**config.mk**
```make
export PLATFORM = ihp-sg13g2
export DESIGN_NAME = sram_port_ctrl
export DESIGN_NICKNAME = d
export VERILOG_FILES = /design/src/rtl/sram_port_ctrl.sv
export SDC_FILE = /design/constraint.sdc
export NUM_CORES = 1
export LEC_CHECK = 0
export ABC_CLOCK_PERIOD_IN_PS = 800
export BUFFER_PORTS_ARGS = -buffer_cell sg13g2_buf_2
export CELL_PAD_IN_SITES_DETAIL_PLACEMENT = 1
export CELL_PAD_IN_SITES_GLOBAL_PLACEMENT = 2
export CORE_UTILIZATION = 27
export DETAILED_ROUTE_END_ITERATION = 6
export HOLD_SLACK_MARGIN = 0.1
export PLACE_DENSITY = 0.83
export SLEW_MARGIN = 20
export SYNTH_ARGS = -nofsm -noshare
export SYNTH_HDL_FRONTEND = slang
export SYNTH_SLANG_ARGS = --single-unit
```
**constraint.sdc**
```tcl
create_clock -name clk -period 0.8 [get_ports clk]
set_input_delay 0.16 -clock clk [delete_from_list [all_inputs] [get_ports clk]]
set_output_delay 0.16 -clock clk [all_outputs]
set_load 0.01 [all_outputs]
```
**src/rtl/sram_port_ctrl.sv**
```systemverilog
// Initiator-side controller for a 128x9 single-port block SRAM in bypass read mode, with an in-order read response buffer.
// Optional power-up clear of the whole array is built in when SRAM_CLEAR_EN is defined.
module sram_port_ctrl #(
    parameter int ADDR_W    = 7,
    parameter int DATA_W    = 9,
    parameter int RSP_DEPTH = 2
) (
    input  logic              clk,
    input  logic              reset,
    input  logic              req_valid,
    output logic              req_ready,
    input  logic              req_we,
    input  logic [ADDR_W-1:0] req_addr,
    input  logic [DATA_W-1:0] req_wdata,
    output logic              rsp_valid,
    input  logic              rsp_ready,
    output logic [DATA_W-1:0] rsp_rdata,
    output logic              busy,
    output logic              sram_ce,
    output logic              sram_oce,
    output logic              sram_reset,
    output logic              sram_wre,
    output logic [ADDR_W-1:0] sram_ad,
    output logic [DATA_W-1:0] sram_din,
    input  logic [DATA_W-1:0] sram_dout
);
    localparam int PTR_W = $clog2(RSP_DEPTH);
    localparam int CNT_W = $clog2(RSP_DEPTH + 1);
    localparam logic [CNT_W:0] DEPTH_C = (CNT_W + 1)'(RSP_DEPTH);

    logic              inflight_q, inflight_d;
    logic [CNT_W-1:0]  count_q, count_d;
    logic [PTR_W-1:0]  wptr_q, wptr_d;
    logic [PTR_W-1:0]  rptr_q, rptr_d;
    logic [DATA_W-1:0] rsp_mem [RSP_DEPTH];

    logic              clr_active;
    logic [ADDR_W-1:0] clr_addr;
    logic              pop;
    logic              rd_accept;
    logic              credit_ok;
    logic [CNT_W:0]    outstanding;

`ifdef SRAM_CLEAR_EN
    typedef enum logic [0:0] {
        S_CLEAR = 1'b0,
        S_RUN   = 1'b1
    } state_e;

    state_e            state_q, state_d;
    logic [ADDR_W-1:0] clr_addr_q, clr_addr_d;
    logic              busy_q, busy_d;

    // One zero-write per cycle; the last address hands over to RUN.
    always_comb begin
        state_d    = state_q;
        clr_addr_d = clr_addr_q;
        if (state_q == S_CLEAR) begin
            clr_addr_d = clr_addr_q + ADDR_W'(1);
            if (clr_addr_q == {ADDR_W{1'b1}}) begin
                state_d = S_RUN;
            end
        end
        busy_d = (state_d == S_CLEAR);
    end

    always_ff @(posedge clk or negedge reset) begin
        if (!reset) begin
            state_q    <= S_CLEAR;
            clr_addr_q <= '0;
            busy_q     <= 1'b1;
        end else begin
            state_q    <= state_d;
            clr_addr_q <= clr_addr_d;
            busy_q     <= busy_d;
        end
    end

    assign clr_active = busy_q;
    assign clr_addr   = clr_addr_q;
`else
    assign clr_active = 1'b0;
    assign clr_addr   = '0;
`endif

    // Both channels are valid/ready: a transfer happens on a rising edge where valid and
    // ready are both high; ready never looks at valid, and valid never looks at ready.
    assign rsp_valid   = (count_q != '0);
    assign rsp_rdata   = rsp_mem[rptr_q];
    assign pop         = rsp_valid & rsp_ready;

    // Every accepted read owns a buffer slot from issue until it is popped.
    assign outstanding = {1'b0, count_q} + (CNT_W + 1)'(inflight_q);
    assign credit_ok   = (outstanding < DEPTH_C) || pop;
    assign req_ready   = !clr_active && (req_we || credit_ok);
    assign rd_accept   = req_valid && req_ready && !req_we;
    assign busy        = clr_active;

    assign sram_ce    = clr_active | (req_valid & req_ready);
    assign sram_wre   = clr_active | req_we;
    assign sram_ad    = clr_active ? clr_addr : req_addr;
    assign sram_din   = clr_active ? '0 : req_wdata;
    assign sram_oce   = 1'b1;
    assign sram_reset = 1'b0;

    always_comb begin
        inflight_d = rd_accept;
        count_d    = count_q;
        wptr_d     = wptr_q;
        rptr_d     = rptr_q;
        if (inflight_q && !pop) begin
            count_d = count_q + CNT_W'(1);
        end else if (!inflight_q && pop) begin
            count_d = count_q - CNT_W'(1);
        end
        if (inflight_q) begin
            wptr_d = wptr_q + PTR_W'(1);
        end
        if (pop) begin
            rptr_d = rptr_q + PTR_W'(1);
        end
    end

    always_ff @(posedge clk or negedge reset) begin
        if (!reset) begin
            inflight_q <= 1'b0;
            count_q    <= '0;
            wptr_q     <= '0;
            rptr_q     <= '0;
        end else begin
            inflight_q <= inflight_d;
            count_q    <= count_d;
            wptr_q     <= wptr_d;
            rptr_q     <= rptr_d;
        end
    end

    // The SRAM registered dout at the issue edge, so this picks up the data the read saw.
    always_ff @(posedge clk) begin
        if (inflight_q) begin
            rsp_mem[wptr_q] <= sram_dout;
        end
    end

endmodule
```
After elaboration in Yosys (flattened, before gate mapping)
Memories as Yosys holds them, arrays and structs flattened.
Index checks and enable logic that the tools add are counted.

word-level totals
  output and inout port bits = 32
  memory bits (writable) = 18
  memories kept = 1
  input bits = 30
  register bits after elaboration = 5
  word-level logic and storage cells = 28

cells by class
  mux-type cells = 4
  $lt $le $gt $ge = 1
  add/subtract/negate cells = 5
  bitwise gates (word level) = 2
  reductions and logical operators = 11

memory list
  name     words  bits a word  read ports  clocked after Yosys merged registers in  write ports  RTL line  source
  rsp_mem  2      9            1           0                                        1            35        logic [DATA_W-1:0] rsp_mem [RSP_DEPTH];

operator list
  operator                                                                      number
  1-bit logical AND                                                             4
  2-bit 2-to-1 mux                                                              2
  2-bit nonzero test                                                            2
  2-bit by 1-bit adder with 3-bit output                                        1
  1-bit logical NOT                                                             3
  3-bit by 2-bit less-than comparator with 1-bit output, second input constant  1
  1-bit adder, second input constant                                            2
  2-bit by 1-bit adder with 2-bit output, second input constant                 1
  1-bit bitwise AND                                                             2
  1-bit logical OR                                                              2
  1-bit 2-to-1 mux                                                              2
  2-bit by 1-bit subtractor with 2-bit output, second input constant            1

Longest topological paths before layout
  depth in word-level cells = 6
  mapped depth = 4
  mapped depth without buffers = 3

Worst setup path before layout
Ideal clock, no wire load.

  path kind = reg2reg
  start = register inflight_q
  end = memory rsp_mem[0][0]
  data required time = 0.678 ns
  period minus slack after synthesis = 0.719 ns
  setup time = 0.122 ns
  path slack = 0.081 ns
  cell stages (with the launch flop) = 5
  buffers on the path = 2
  arrival = 0.597 ns
  cell sequence = dfrbpq_1 buf_8 nor2b_2 buf_8 mux2_1

on the way
  word-level cells in the longest chain between the ends = 2

RTL lines
  element                                 RTL line  source
  from (decl)                             31        logic inflight_q, inflight_d;
  from (signal assigned)                  131       inflight_q <= inflight_d;
  1-bit 2-to-1 mux                        140       if (inflight_q) begin
  1-bit 2-to-1 mux (not written as such)  141       rsp_mem[wptr_q] <= sram_dout;
  to (decl)                               35

No other way between the ends.

Worst setup path in the final report
  start = register rptr_q
  end = output rsp_rdata[2]

on the way
  word-level cells in the longest chain between the ends = 1

RTL lines
  element                 RTL line  source
  from (decl)             34        logic [PTR_W-1:0] rptr_q, rptr_d;
  from (signal assigned)  134       rptr_q <= rptr_d;
  memory 2 x 9 bit        --
  to (decl)               17        output logic [DATA_W-1:0] rsp_rdata,

No other way between the ends.

==> metrics.txt <==
core area=0.00722 mm2; Post-Syn Instances=99; Setup Total Neg Slack=-0.899 ns; f_max=1110 MHz; Die X-Extent=122 um; Ant. Diodes=0; Crit. End Element=output pin; Area after DPL=0.00232 mm2; measured slew at the worst slew-check pin=0.108 ns; status=finished, violations left; vias per cell=5.22; Worst R2R End=rsp_mem[0][8]; H-Tree Depth=2; largest net degree at the start of global routing=8; Req. time, crit path=0.64 ns; relative slew slack=95.7%; unrepaired setup endpoints after global routing=yes; vias in the first global route=838; starting density of the core=28.6%; P per Cell Area=1690 mW/mm2; fin area=0.00249 mm2; max-fanout violation count=0; IO Pins=62; sequential share of power=58.2%; final WL=3.67 mm; CTS tree=done; Sw Share=21.4%; final setup vio count=12; Slew Limit Fails=0; gr ovfl total=0; Combinational Power Share=30.7%; drt first pass iters=2; Avg Synthesized Cell Area=20.8 um2; hpwl dp=2.95 mm; WL per Instance=26.2 um; Final GP Congestion=0.536; Leak Pwr=0.297 uW; Sink Count=23; CTS Buffer Depth=2; hold path depth=2; Mapped Area=0.00206 mm2; Fin. Hold Viols=0; total CTS buffers=5; sw power=902 uW; IR drop worst, VDD=5.38 mV; slowest stage delay, CP=0.20 ns; vias after detailed routing=731; Pwr Total=4220 uW; total track usage=3.50%; antenna violation net count after detailed routing=0; Seq cells post-synth=23; DRC=0; reg2reg start=inflight_q; worst path arrival time=0.74 ns; Post-CTS Hold Fix Bufs=0; Cell Int Power=3320 uW; type of origin of the critical path=register; most frequent cells in the layout=31 x buf_2, 27 x mux2_1, 19 x tiehi, 19 x dfrbpq_1, 6 x buf_4; area share of the largest cell type after synthesis=54.6%; Synth cell types=20; die area=0.0150 mm2; clk root buf=buf_4; crit-path leading delay family=flip-flops; area delta synth->final=20.9%; Register Area=0.00113 mm2; skew final=0.00306 ns; yosys warns=1; Worst Reg2Reg Path Length in Cells=4; initial antenna violation count=0; Hold EP=inflight_q; period utilization=112%; most common cell after layout, fill and taps aside=buf_2; crit-path cells=buf_8 > mux2_1 > buf_2; Area contributors post-synth=dfrbpq_1 55%, mux2_1 24%, buf_1 7.0%; Tapcell Cnt=0; min-delay src=req_we; Clk Latency, worst-skew pair=0.19 ns; post-synthesis sequential area ratio=54.6%; first-pass GRT wire length=5.73 mm; clock-pin transition on the worst setup and hold timing paths=0.04 ns; DRT iter0 DRCs=23; fin crit period=0.899 ns; clock power share=11.2%; Max Cap Viol=0; violated checks=negative setup slack; share of post-route cells with drive strength above 1=35.0%; # fillers=510; area occupied by multi-input gates=711 um2; chip height=122 um; CP Class=reg2out; CP max stage cell=dfrbpq_2; # port buffers=26; Final WS setup=-0.0986 ns; FF-to-FF setup slack=0.02 ns; Synth area leader=dfrbpq_1; Worst Hold Class=in2reg; FP Rows=22; Nets=171; Max FO, Critical Path=7; Buf/Inv on CP=2
## worst max path at each step
stage	startpoint	endpoint	slack, ns	cells after the start
3_5_place_dp	inflight_q	sram_ce	0.02	4
4_1_cts	rptr_q	rsp_rdata[6]	-0.11	3
3_3_place_gp	inflight_q	sram_ce	0.05	4
6_report	rptr_q	rsp_rdata[2]	-0.1	3
5_1_grt	rptr_q	rsp_rdata[6]	-0.15	3
2_1_floorplan	inflight_q	rsp_mem[0][0]	0.08	4
## cells in the mapped netlist
cell type  count
dfrbpq_1      23
tielo          1
or2_1          1
a21oi_1        5
xor2_1         1
and4_1         1
buf_8          2
nand2_1        3
nor2_1         1
inv_1          3
buf_1         20
buf_4          1
nor3_1         2
nor2b_2        1
mux2_1        27
nand2b_1       1
buf_2          1
tiehi          1
xnor2_1        2
nor2b_1        2
## kinds of logic after synthesis
| family | count (synthesis) | share of synthesized area [%] |
|---|---|---|
| compound gates | 5 | 2.20 |
| xor+xnor | 3 | 2.11 |
| buf+inv | 27 | 11.3 |
| flops | 23 | 54.6 |
| mux | 27 | 23.7 |
| other cells | 2 | 0.704 |
| simple gates | 12 | 5.36 |
## what timing repair did
| action | CTS | global route |
|---|---|---|
| pin swaps | 1 | 4 |
| gates resized for setup | 8 | 8 |
| setup endpoints to repair | 12 | 30 |
| setup buffers | 5 | 0 |
| gates cloned | 0 | 0 |
## worst register-to-register path, stage delays in order (launching register included)
cell and delay [ns]:
dfrbpq_2 0.20, buf_8 0.08, nor2b_2 0.12, buf_8 0.11, mux2_1 0.16
## flip-flops by register name, indices dropped and copies added, names as in the netlist
name	flops
rsp_mem	18
count_q	2
inflight_q	1
rptr_q	1
wptr_q	1
## layout make-up
type                    count  share of cell area [%]
repair buffers             40                    16.1
inverters                   3                   0.655
clock inverters             1                   0.218
clock buffers               5                    2.91
multi-input cells          47                    28.5
flip-flops and latches     23                    45.5
tie cells                  21                    6.11
## layer usage
layer   up-vias  wire length, um  share of wire (%)  global-route usage [%]
Metal1      389                -                  -                       -
Metal2      336             1990                 54                    8.36
Metal3        6             1670                 46                    5.89
Metal4        0                8               0.22                  0.0309
Metal5        -                0                  0                       0
## power groups by stage
stage	Clock (uW)	Sequential [uW]	Combinational (uW)
floorplan	0	2390	835
global placement	0	2440	1230
detailed placement	0	2470	1260
CTS	489	2450	1310
global route	542	2500	1430
finish	471	2450	1290
## per-stage QoR
| stage | hold WS [ns] | setup slack, ns | util (%) | instances |
|---|---|---|---|---|
| 6_report | 0.112 | -0.0986 | 34.5 | 140 |
| 3_5_place_dp | 0.304 | 0.0202 | 32.1 | 129 |
| 4_1_cts | 0.111 | -0.111 | 34.0 | 140 |
| 3_3_place_gp | 0.287 | 0.0545 | 32.1 | 129 |
| 2_1_floorplan | 0.219 | 0.0811 | - | 118 |
| 5_1_grt | 0.108 | -0.155 | 34.5 | 140 |
Power figures use the tool's default switching activity.
